$ cat config.mk
export PLATFORM = ihp-sg13g2
export DESIGN_NAME = mem_ctrl
export DESIGN_NICKNAME = d
export VERILOG_FILES = /design/src/rtl/mem_pkg.sv /design/src/rtl/rsp_fifo.sv /design/src/rtl/mem_ctrl.sv
export SDC_FILE = /design/constraint.sdc
export NUM_CORES = 1
export LEC_CHECK = 0
export ABC_AREA = 1
export BUFFER_PORTS_ARGS = -buffer_cell sg13g2_buf_2
export CAP_MARGIN = 5
export CORE_ASPECT_RATIO = 1.1
export CORE_MARGIN = 25
export CORE_UTILIZATION = 55
export DETAILED_ROUTE_END_ITERATION = 10
export PLACE_DENSITY = 0.79
export SLEW_MARGIN = 40
export SYNTH_ARGS = -nofsm -noshare
export SYNTH_HDL_FRONTEND = slang
export SYNTH_HIERARCHICAL = 1
export SYNTH_SLANG_ARGS = --single-unit
$ cat constraint.sdc
create_clock -name clk_i -period 1.9 [get_ports clk_i]
set_input_delay 0.38 -clock clk_i [delete_from_list [all_inputs] [get_ports clk_i]]
set_output_delay 0.38 -clock clk_i [all_outputs]
set_load 0.005 [all_outputs]
$ cat src/rtl/mem_pkg.sv
// Shared types, widths and the byte-merge helper for the BRAM request front end.
package mem_pkg;

    localparam int unsigned ADDR_W = 14;
    localparam int unsigned DATA_W = 32;
    localparam int unsigned BE_W   = DATA_W / 8;

    typedef enum logic {
        S_IDLE = 1'b0,
        S_RMW  = 1'b1
    } mem_state_t;

    typedef logic [ADDR_W-1:0] addr_t;
    typedef logic [DATA_W-1:0] data_t;
    typedef logic [BE_W-1:0]   be_t;

    // Enabled bytes come from the new write data, the rest from the old word.
    function automatic data_t byte_merge(input data_t wdata, input data_t rdata, input be_t be);
        data_t merged;
        for (int unsigned i = 0; i < BE_W; i++) begin
            merged[8*i +: 8] = be[i] ? wdata[8*i +: 8] : rdata[8*i +: 8];
        end
        return merged;
    endfunction

endpackage

$ cat src/rtl/rsp_fifo.sv
// In-order response buffer; lane a is older than lane b when both push together.
module rsp_fifo
    import mem_pkg::*;
#(
    parameter int unsigned DEPTH = 2
) (
    input  logic                         clk_i,
    input  logic                         rst_ni,
    input  logic                         push_a_i,
    input  data_t                        data_a_i,
    input  logic                         push_b_i,
    input  data_t                        data_b_i,
    input  logic                         pop_i,
    output data_t                        rdata_o,
    output logic [$clog2(DEPTH+1)-1:0]   count_o
);

    localparam int unsigned PTR_W = (DEPTH > 1) ? $clog2(DEPTH) : 1;
    localparam int unsigned CNT_W = $clog2(DEPTH + 1);

    data_t             mem_q [DEPTH];
    logic [PTR_W-1:0]  wr_ptr_q, wr_ptr_d, wr_ptr_b;
    logic [PTR_W-1:0]  rd_ptr_q, rd_ptr_d;
    logic [CNT_W-1:0]  cnt_q, cnt_d;

    function automatic logic [PTR_W-1:0] ptr_inc(input logic [PTR_W-1:0] p);
        return (p == PTR_W'(DEPTH - 1)) ? '0 : p + PTR_W'(1);
    endfunction

    always_comb begin
        wr_ptr_b = push_a_i ? ptr_inc(wr_ptr_q) : wr_ptr_q;
        wr_ptr_d = push_b_i ? ptr_inc(wr_ptr_b) : wr_ptr_b;
        rd_ptr_d = pop_i ? ptr_inc(rd_ptr_q) : rd_ptr_q;
        cnt_d    = cnt_q + CNT_W'(push_a_i) + CNT_W'(push_b_i) - CNT_W'(pop_i);
    end

    always_ff @(posedge clk_i or negedge rst_ni) begin
        if (!rst_ni) begin
            wr_ptr_q <= '0;
            rd_ptr_q <= '0;
            cnt_q    <= '0;
        end else begin
            wr_ptr_q <= wr_ptr_d;
            rd_ptr_q <= rd_ptr_d;
            cnt_q    <= cnt_d;
        end
    end

    // Storage needs no reset: the head is masked while the buffer is empty.
    always_ff @(posedge clk_i) begin
        if (push_a_i) mem_q[wr_ptr_q] <= data_a_i;
        if (push_b_i) mem_q[wr_ptr_b] <= data_b_i;
    end

    assign rdata_o = (cnt_q != '0) ? mem_q[rd_ptr_q] : '0;
    assign count_o = cnt_q;

endmodule

$ cat src/rtl/mem_ctrl.sv
// Valid/ready front end for a single-port BRAM with read latency absorption and RMW byte writes.
module mem_ctrl
    import mem_pkg::*;
#(
    parameter int unsigned RSP_DEPTH = 2
) (
    input  logic              clk_i,
    input  logic              rst_ni,
    input  logic              req_valid_i,
    output logic              req_ready_o,
    input  logic              req_we_i,
    input  logic [BE_W-1:0]   req_be_i,
    input  logic [ADDR_W-1:0] req_addr_i,
    input  logic [DATA_W-1:0] req_wdata_i,
    output logic              rsp_valid_o,
    input  logic              rsp_ready_i,
    output logic [DATA_W-1:0] rsp_rdata_o,
    output logic              bram_en_o,
    output logic              bram_we_o,
    output logic [ADDR_W-1:0] bram_addr_o,
    output logic [DATA_W-1:0] bram_d_o,
    input  logic [DATA_W-1:0] bram_d_i
);

    localparam int unsigned CNT_W = $clog2(RSP_DEPTH + 1);
    localparam int unsigned LVL_W = CNT_W + 1;

    mem_state_t       state_q, state_d;
    logic             rd_pend_q, rd_pend_d;
    addr_t            rmw_addr_q, rmw_addr_d;
    data_t            rmw_wdata_q, rmw_wdata_d;
    be_t              rmw_be_q, rmw_be_d;
    logic [CNT_W-1:0] occ;
    logic [LVL_W-1:0] level;
    logic             pop, ready_raw, accept, be_full, be_zero;
    logic             push_rd, push_wr;
    data_t            merged;

    // Space check counts the read still in flight so its data always has a slot.
    assign pop         = rsp_valid_o & rsp_ready_i;
    assign level       = LVL_W'(occ) + LVL_W'(rd_pend_q) - LVL_W'(pop);
    assign ready_raw   = (state_q == S_IDLE) && (level < LVL_W'(RSP_DEPTH));
    assign req_ready_o = rst_ni & ready_raw;
    assign accept      = req_valid_i & ready_raw;
    assign be_full     = (req_be_i == '1);
    assign be_zero     = (req_be_i == '0);
    assign merged      = byte_merge(rmw_wdata_q, bram_d_i, rmw_be_q);
    assign rsp_valid_o = (occ != '0);

    // Next state and response pushes; reset holds the flops so no gating is needed here.
    always_comb begin
        state_d     = state_q;
        rd_pend_d   = 1'b0;
        rmw_addr_d  = rmw_addr_q;
        rmw_wdata_d = rmw_wdata_q;
        rmw_be_d    = rmw_be_q;
        push_rd     = rd_pend_q;
        push_wr     = 1'b0;
        if (state_q == S_RMW) begin
            push_wr = 1'b1;
            state_d = S_IDLE;
        end else if (accept) begin
            if (!req_we_i) begin
                rd_pend_d = 1'b1;
            end else if (be_full || be_zero) begin
                push_wr = 1'b1;
            end else begin
                state_d     = S_RMW;
                rmw_addr_d  = req_addr_i;
                rmw_wdata_d = req_wdata_i;
                rmw_be_d    = req_be_i;
            end
        end
    end

    // BRAM pins are live only in an accept or RMW cycle and forced quiet under reset.
    always_comb begin
        bram_en_o   = 1'b0;
        bram_we_o   = 1'b0;
        bram_addr_o = '0;
        bram_d_o    = '0;
        if (rst_ni) begin
            if (state_q == S_RMW) begin
                bram_en_o   = 1'b1;
                bram_we_o   = 1'b1;
                bram_addr_o = rmw_addr_q;
                bram_d_o    = merged;
            end else if (accept && !(req_we_i && be_zero)) begin
                bram_en_o   = 1'b1;
                bram_addr_o = req_addr_i;
                if (req_we_i && be_full) begin
                    bram_we_o = 1'b1;
                    bram_d_o  = req_wdata_i;
                end
            end
        end
    end

    always_ff @(posedge clk_i or negedge rst_ni) begin
        if (!rst_ni) begin
            state_q     <= S_IDLE;
            rd_pend_q   <= 1'b0;
            rmw_addr_q  <= '0;
            rmw_wdata_q <= '0;
            rmw_be_q    <= '0;
        end else begin
            state_q     <= state_d;
            rd_pend_q   <= rd_pend_d;
            rmw_addr_q  <= rmw_addr_d;
            rmw_wdata_q <= rmw_wdata_d;
            rmw_be_q    <= rmw_be_d;
        end
    end

    rsp_fifo #(
        .DEPTH (RSP_DEPTH)
    ) u_rsp_fifo (
        .clk_i    (clk_i),
        .rst_ni   (rst_ni),
        .push_a_i (push_rd),
        .data_a_i (bram_d_i),
        .push_b_i (push_wr),
        .data_b_i ('0),
        .pop_i    (pop),
        .rdata_o  (rsp_rdata_o),
        .count_o  (occ)
    );

endmodule

==> results.toml, run 1 <==
[layout]
multiInputGateArea_um2 = 5720
final_area_um2 = 17100
drive_gt1_frac = 0.205
post-route-util = 0.773
instances_no_fill = 1335
fillers = 1037
syn_to_final_growth_pct = 37.1
antenna-diode-count = 0
final_nets = 1416
regArea_um2 = 5880

[drt]
top_layer = "Metal5"
wl_per_cell_um = 23.6
dr.pass1.iters = 6
wl_metal4_um = 952
wl_metal2_um = 16400
ant_nets = 0
wl_metal3_um = 14100
drc = 0
vias_per_cell = 5.36
drt_wl_total_um = 31500
drt_first_iter_violations = 402
vias = 7156

[grt]
grt_pass1_vias = 7099
grt.total_usage = 0.103
antenna_found_initial = 0
grt.overflow.total = 0
grt_pass1_wl_um = 47300
grt_max_degree = 17

[clock_network]
cts_tree = "built"
cts_root_buf = "buf_8"
clockBufferDepth = 3
cts.reportedPaths.clkPinSlew_ps = 20
cts-htree-levels = 5
clock-sinks = 120
postCtsHoldBufs = 0
cts_made_buffers = 49
clock_latency_ps = 360

[sta]
fin_crit_sh = 1.04
slew_headroom = 0.894
grt_setup_unrepaired = "yes"
finalSetupViolCount = 4
fin_skew_ps = 4.35
worst_slack_ps = -81.6
drv_fanout = 1
min_period_ps = 1980
clock.fmax_mhz = 505
hold_violations = 0
drv_slew = 0
tightest_slew_ps = 265

[logic_synthesis]
avgSynthCellArea_um2 = 13.7
synth_ff_type = "dfrbpq_1"
synth_cells = 914
ys_warn_count = 4
mappedNetlistArea_um2 = 12500
ys_ff_latch = 120
yosysUniqueCellTypes = 23
yosysSeqAreaShare = 0.471

[floorplan]
start_util = 0.563
fp.dieW_um = 194
die_area_um2 = 40300
core_area_um2 = 22200
tapCellCount = 0
io_pins = 169
rows = 41
die_h_um = 208

[worst_hold_path]
worstHoldPathCells = 2
hold_class = "primary input to flop"
min_from = "req_we_i"
holdPathEnd = "push_rd"

[place]
placedInstanceArea_um2 = 15200
dp_cells = 1253
globalplace.congestion = 0.571
hpwl_um = 24400
port_buffers = 168

[setup_path]
cp-end-kind = "output pin"
path_max_fanout = 3
r2r_cells = 16
setup.worst_path.class = "flop to output pin"
cp_cell_sequence = "nor2_2 -> nor2_2 -> nor2_2 -> buf_1 -> buf_1 -> buf_1 -> buf_1 -> buf_1 -> buf_1 -> buf_1 -> buf_1 -> buf_1 -> and3_1 -> buf_2"
crit_top_cell = "buf_1"
cp_num_buf_inv = 10
slowest_delay_ps = 200
critPathArrivalTime_ps = 1600
startpoint_type = "flop"
r2r_start = "u_rsp_fifo/count_o[0]"
crit_start = "u_rsp_fifo/count_o[0]"
critPathTopFamily = "buffers and inverters"
r2r_slack_ps = 60
required_ps = 1520
timing.rr.end = "u_rsp_fifo/mem_q[0][22]"
slowest_stage = "dfrbpq_2"

[power]
p_leak_nw = 427
power_w = 0.0122
p_per_area_nw_per_um2 = 714
ir_worst_vdd_mv = 12.7

[flow_run]
cap_viol_max_count = 0

[outcome]
violations = "fanout limit, setup timing"
status = "complete, but fails checks"
## through the flow
| stage | setup TNS [ps] | setup WS (ps) | hold slack [ps] |
|---|---|---|---|
| after global placement | 0 | 129 | 275 |
| after detailed placement | 0 | 41.1 | 280 |
| after global routing | -4320 | -177 | 137 |
| final | -100 | -81.6 | 150 |
| after floorplan | 0 | 258 | 265 |
| after CTS | 0 | 0.928 | 134 |
## power breakdown
part,internal [W],total (W),switching (W)
clock,0.00250,0.00349,0.000984
sequential,0.00507,0.00548,0.000410
combinational,0.00146,0.00326,0.00181
total,0.00903,0.0122,0.00320
## synthesized netlist by cell type (6+ instances only)
cell / n / area share
a22oi_1: 32 / 0.028
nand2b_1: 66 / 0.048
inv_1: 66 / 0.029
buf_2: 7 / 0.0051
nor2_1: 9 / 0.0052
buf_4: 10 / 0.012
nor2b_1: 35 / 0.025
buf_1: 42 / 0.024
nand2_1: 264 / 0.15
xnor2_1: 6 / 0.0070
nand3_1: 79 / 0.057
a21oi_1: 114 / 0.083
o21ai_1: 50 / 0.036
dfrbpq_1: 120 / 0.47
## layout make-up
cell class              instances  area share
inverters                      66      0.0216
clock inverters                 8     0.00254
multi-input cells             664       0.334
repair buffers                300       0.157
clock buffers                  49      0.0878
flip-flops and latches        120       0.344
tie cells                     128      0.0542
## layer usage
metal   global-route usage  vias up
Metal1                   -     3780
Metal4                   0        2
Metal3               0.167      178
Metal2               0.256     3196
Metal5                   0        -
## state kept, by name, indices dropped and copies added, names as in the netlist
| register | count |
|---|---|
| rmw_be_q | 4 |
| u_rsp_fifo/mem_q | 64 |
| rmw_addr_q | 14 |
| u_rsp_fifo/wr_ptr_q | 1 |
| u_rsp_fifo/count_o | 2 |
| rmw_wdata_q | 32 |
| push_rd | 1 |
| u_rsp_fifo/rd_ptr_q | 1 |
| state_q | 1 |
## repair_timing
action | in CTS | in global routing
resized for setup | 15 | 32
setup buffers | 14 | 11
endpoints found under the setup margin | 38 | 127
pin swaps | 4 | 9
## cells by family (layout without fill, tap and decap cells)
logic type | count (synthesis) | after routing | synth area share
simple gates | 461 | 461 | 0.297
compound gates | 196 | 196 | 0.147
buf+inv | 128 | 423 | 0.0756
flops | 120 | 120 | 0.471
xor+xnor | 7 | 7 | 0.00814
other cells | 2 | 128 | 0.00116
## worst max path at each step
stage	to	slack [ps]	cells after the start
after floorplan	u_rsp_fifo/mem_q[1][10]	260	15
after global placement	bram_d_o[27]	130	11
after detailed placement	bram_d_o[8]	40	11
after CTS	bram_addr_o[9]	0.9	10
after global routing	req_ready_o	-180	14
final	req_ready_o	-80	14
## placed cells by master (no fill, tap or decap), drive strengths merged
cell    Yosys  routed
a21oi     114     114
a22oi      32      32
and3        1       1
buf        62     349
dfrbpq    120     120
inv        66      74
nand2     266     266
nand2b     66      66
nand3      79      79
nor2       12      12
nor2b      35      35
nor4        2       2
o21ai      50      50
tiehi       1      64
tielo       1      64
xnor2       6       6
xor2        1       1
Note: power is estimated with default switching activity, not from simulation.
==> inputs of run 2 (changes only) <==
==> constraint.sdc (replaced) <==
create_clock -name clk_i -period 2.3 [get_ports clk_i]
set_input_delay 0.46 -clock clk_i [delete_from_list [all_inputs] [get_ports clk_i]]
set_output_delay 0.46 -clock clk_i [all_outputs]
set_load 0.005 [all_outputs]
==> run 2 against run 1 <==
Against the previous run:
- the run ends with fanout limit unresolved
- worst hold slack improved by 93 ps
- register-to-register slack improved by 420 ps
- worst setup slack improved by 260 ps
- final area decreased by 2.9%
- first-iteration DRC count decreased by 1.2%
- critical endpoint is now bram_d_o[17]
- sequential power decreased by 17%
- critical path depth decreased by 4
- non-clock buffer count decreased by 31
- clock power decreased by 17%
- combinational power decreased by 24%
==> results.toml, run 2 (synthesis results as in run 1) <==
[worst_hold_path]
min_from = "req_we_i"
hold_class = "primary input to flop"
holdPathEnd = "push_rd"
worstHoldPathCells = 2

[layout]
largest_registers = "u_rsp_fifo/mem_q x64, rmw_wdata_q x32, rmw_addr_q x14"
drive_gt1_frac = 0.176
final_common_cell = "nand2_1"
largest_register_ffs = 64
instances_no_fill = 1304
post-route-util = 0.751
final_cell_mix = "nand2_1 (264), buf_2 (174), dfrbpq_1 (120), a21oi_1 (114), buf_1 (95)"
final_nets = 1385
antenna-diode-count = 0
regMostFlops = "u_rsp_fifo/mem_q"
syn_to_final_growth_pct = 33.2

[clock_network]
cts_root_buf = "buf_8"
postCtsSetupBuffers = 0
postCtsHoldBufs = 0
cts-htree-levels = 5
clockBufferDepth = 3
cts_tree = "built"
clock-sinks = 120
clock_latency_ps = 370
cts_made_buffers = 49
cts.reportedPaths.clkPinSlew_ps = 20

[setup_path]
required_ps = 1840
startpoint_type = "flop"
slowest_stage = "dfrbpq_1"
r2r_start = "push_rd"
cp-end-kind = "output pin"
r2r_cells = 14
slowest_delay_ps = 230
critPathArrivalTime_ps = 1660
timing.rr.end = "u_rsp_fifo/mem_q[1][22]"
critPathTopFamily = "simple AND/OR/NAND/NOR gates"
crit_cells = 10
setup.worst_path.class = "flop to output pin"
cp_num_buf_inv = 3
path_max_fanout = 7
cp_cell_sequence = "nor2_1 -> nor2_1 -> nor2_1 -> nand3_1 -> nor2b_2 -> buf_2 -> buf_1 -> nand3_1 -> a21oi_1 -> buf_2"
crit_top_cell = "nor2_1"
r2r_slack_ps = 480

[power]
pwr-share-clk = 0.291
pwr-share-comb = 0.252
p_int_w = 0.00731
p_leak_nw = 456
seq_power_share = 0.458
p_switching_w = 0.00260
p_per_area_nw_per_um2 = 596
p_sw_frac = 0.262
ir_worst_vdd_mv = 11.6

[floorplan]
fp.dieW_um = 194
core_area_um2 = 22200
start_util = 0.563
tapCellCount = 0
die_area_um2 = 40300
die_h_um = 208
rows = 41
io_pins = 169

[place]
port_buffers = 168
dp_cells = 1247
globalplace.congestion = 0.581
hpwl_um = 24500

[grt]
grt_pass1_wl_um = 46700
grt_max_degree = 17
antenna_found_initial = 0
grt.overflow.total = 0
grt_pass1_vias = 7055
grt.total_usage = 0.101

[sta]
fin_hold_ws_ps = 243
drv_slew = 0
fin_crit_sh = 0.924
hold_violations = 0
slew_headroom = 0.898
min_period_ps = 2120
clock.fmax_mhz = 471
fin_skew_ps = 12.0
finalSetupViolCount = 0
tightest_slew_ps = 257
drv_fanout = 1

[drt]
ant_nets = 0
drt_wl_total_um = 30800
drt_first_iter_violations = 397
dr.pass1.iters = 5
wl_metal2_um = 15800
drc = 0
wl_metal4_um = 902
vias_per_cell = 5.39
wl_metal3_um = 14100
wl_per_cell_um = 23.7
vias = 7035

[flow_run]
cap_viol_max_count = 0

[outcome]
status = "complete, but fails checks"
violations = "fanout limit"
-- run 2: changes by cell type in the layout (fill, tap and decap cells not counted), sizes merged --
cell / change
buf: -31
-- run 2: layer usage --
layer | GRT usage | vias up | share of wire
Metal1 | - | 3711 | -
Metal2 | 0.249 | 3161 | 0.51
Metal5 | 0 | - | 0
Metal4 | 0 | 0 | 0.029
Metal3 | 0.165 | 163 | 0.46
-- run 2: power by group through the flow --
stage / Combinational (W) / Sequential, W / Clock [W]
finish: 0.00249 / 0.00454 / 0.00288
global route: 0.00281 / 0.00461 / 0.00300
CTS: 0.00250 / 0.00454 / 0.00289
detailed placement: 0.00246 / 0.00455 / 0
global placement: 0.00238 / 0.00453 / 0
floorplan: 0.00163 / 0.00441 / 0
-- run 2: through the flow --
stage | power, W | TNS (ps) | setup slack [ps] | instance area, um^2
after floorplan | 0.00604 | 0 | 578 | 13400
after global placement | 0.00690 | 0 | 317 | 15100
final | 0.00991 | 0 | 176 | 16600
after detailed placement | 0.00700 | 0 | 231 | 15100
after global routing | 0.0104 | -1.34 | -1.34 | 16600
after CTS | 0.00993 | 0 | 110 | 16600
-- run 2: how the worst max path moves through the flow --
stage | slack [ps] | startpoint | end
5_1_grt | -1 | push_rd | bram_d_o[25]
3_3_place_gp | 320 | req_be_i[2] | bram_d_o[6]
4_1_cts | 110 | push_rd | bram_d_o[9]
6_report | 180 | push_rd | bram_d_o[17]
3_5_place_dp | 230 | req_be_i[2] | bram_d_o[9]
2_1_floorplan | 580 | rsp_ready_i | u_rsp_fifo/mem_q[1][10]
-- run 2: area by class of cell --
type	instances	area, um^2
tie	128	929
sequential	120	5880
inverter	66	359
fill	1031	5530
clock inverter	8	43.5
multi-input combinational	664	5660
timing repair buffer	269	2270
clock buffer	49	1500
-- run 2: repair_timing --
item / in CTS / in global routing
setup endpoints to repair: 0 / 22
gates resized for setup: 0 / 2
hold endpoints to repair: 0 / 0
==> inputs of run 3 (changes only) <==
==> constraint.sdc (replaced) <==
create_clock -name clk_i -period 2.3 [get_ports clk_i]
set_input_delay 0.46 -clock clk_i [delete_from_list [all_inputs] [get_ports clk_i]]
set_output_delay 0.46 -clock clk_i [all_outputs]
set_load 0.02 [all_outputs]
==> run 3 against run 2 <==
Against the previous run:
- the run still ends with fanout limit unresolved
- non-clock buffer count is 8 lower
- clock power about the same
- critical path type unchanged
- highest routed layer is now Metal5
- worst setup slack lost 34 ps
==> results.toml, run 3 (synthesis results as in run 1) <==
[outcome]
status = "complete, but fails checks"
violations = "fanout limit"

[layout]
regArea_um2 = 5880
largest_registers = "u_rsp_fifo/mem_q x64, rmw_wdata_q x32, rmw_addr_q x14"
syn_to_final_growth_pct = 32.9
final_cell_mix = "nand2_1 (264), buf_2 (172), dfrbpq_1 (120), a21oi_1 (114), buf_1 (88)"
final_common_cell = "nand2_1"
multiInputGateArea_um2 = 5660
regMostFlops = "u_rsp_fifo/mem_q"
final_nets = 1377
drive_gt1_frac = 0.177
largest_register_ffs = 64
fillers = 1030
antenna-diode-count = 0
instances_no_fill = 1296

[power]
pwr-share-comb = 0.270
ir_worst_vdd_mv = 8.39
p_sw_frac = 0.280
p_switching_w = 0.00285
p_per_area_nw_per_um2 = 613
p_int_w = 0.00732
pwr-share-clk = 0.285
p_leak_nw = 459
seq_power_share = 0.445

[sta]
fin_crit_sh = 0.938
drv_slew = 0
fin_hold_ws_ps = 227
grt_setup_unrepaired = "no"
min_period_ps = 2160
tns_ps = 0
worst_slack_ps = 142
hold_violations = 0
clock.fmax_mhz = 463
slew_headroom = 0.861
fin_skew_ps = 14.7
tightest_slew_ps = 348
drv_fanout = 1
finalSetupViolCount = 0

[setup_path]
crit_top_cell = "nor2_1"
cp_cell_sequence = "nor2_1 -> nor2_1 -> nor2_1 -> nand3_1 -> nor2b_2 -> buf_2 -> buf_1 -> nand3_1 -> a21oi_1 -> buf_2"
cp_num_buf_inv = 3
critPathArrivalTime_ps = 1700
timing.rr.end = "u_rsp_fifo/mem_q[1][5]"
crit_start = "push_rd"
critPathTopFamily = "simple AND/OR/NAND/NOR gates"
startpoint_type = "flop"
required_ps = 1840
cp-end-kind = "output pin"
r2r_slack_ps = 520
slowest_delay_ps = 230
crit_cells = 10
path_max_fanout = 8
setup.worst_path.class = "flop to output pin"
slowest_stage = "dfrbpq_1"
r2r_cells = 13
r2r_start = "push_rd"
endpoint = "bram_d_o[8]"

[drt]
wl_metal4_um = 1040
wl_per_cell_um = 23.6
wl_metal3_um = 13800
drt_first_iter_violations = 413
vias = 6966
wl_metal2_um = 15700
dr.pass1.iters = 7
vias_per_cell = 5.38
top_layer = "Metal5"
drt_wl_total_um = 30600
drc = 0
ant_nets = 0

[grt]
grt_pass1_wl_um = 46800
grt_pass1_vias = 7105
antenna_found_initial = 0
grt.total_usage = 0.102
grt_max_degree = 17
grt.overflow.total = 0

[clock_network]
cts-htree-levels = 5
postCtsSetupBuffers = 0
cts_root_buf = "buf_8"
clock-sinks = 120
cts_made_buffers = 49
cts.reportedPaths.clkPinSlew_ps = 20
clock_latency_ps = 370
cts_tree = "built"
clockBufferDepth = 3

[floorplan]
start_util = 0.563
rows = 41
io_pins = 169
die_h_um = 208
fp.dieW_um = 194
tapCellCount = 0
die_area_um2 = 40300
core_area_um2 = 22200

[place]
hpwl_um = 23900
pre_cts_slack_ps = 191
globalplace.congestion = 0.569
dp_cells = 1239
port_buffers = 168

[flow_run]
cap_viol_max_count = 0

[worst_hold_path]
hold_class = "primary input to flop"
run 3: cell types whose count changed in the layout (fill, tap and decap cells not counted), sizes merged:
| cell | change |
|---|---|
| buf | -8 |
run 3: layer usage:
layer	vias up	global-route usage
Metal1	3702	-
Metal2	3082	0.248
Metal3	180	0.166
Metal4	2	0.00123
Metal5	-	0
run 3: power by group through the flow:
stage	combinational [W]	clock [W]	sequential (W)
after floorplan	0.00189	0	0.00441
after global placement	0.00265	0	0.00450
after CTS	0.00275	0.00290	0.00453
after detailed placement	0.00271	0	0.00453
final	0.00275	0.00290	0.00453
after global routing	0.00309	0.00302	0.00460
run 3: how the worst min path moves through the flow:
stage                    startpoint              end  slack [ps]  cells after the start
floorplan            rmw_wdata_q[0]   rmw_wdata_q[0]         270                      2
global placement    rmw_wdata_q[15]  rmw_wdata_q[15]         270                      2
detailed placement  rmw_wdata_q[20]  rmw_wdata_q[20]         280                      2
CTS                        req_we_i          push_rd         210                      2
global route               req_we_i          push_rd         210                      2
finish                     req_we_i          push_rd         230                      2
run 3: timing repair:
| item | in CTS | in global routing |
|---|---|---|
| hold buffers | 0 | 0 |
| gates resized for setup | 0 | 4 |
| setup endpoints to repair | 0 | 21 |
run 3: worst reg2reg max path, delay by kind of cell (launching register included):
family                 cells  stage delay [ps]
AND/OR/NAND/NOR           11             1140
flip-flops                 1              230
buffers and inverters      2              260
run 3: final cells by class:
cell class | count | area share
flip-flops and latches | 120 | 0.354
clock inverters | 8 | 0.00262
inverters | 66 | 0.0217
clock buffers | 49 | 0.0907
tie cells | 128 | 0.0560
multi-input cells | 664 | 0.341
repair buffers | 261 | 0.134
run 3: stage by stage:
stage,area (um^2),util,power [W]
6_report,16600,0.748,0.0102
2_1_floorplan,13400,-,0.00630
5_1_grt,16600,0.748,0.0107
4_1_cts,16600,0.748,0.0102
3_5_place_dp,15000,0.678,0.00724
3_3_place_gp,15000,0.678,0.00715
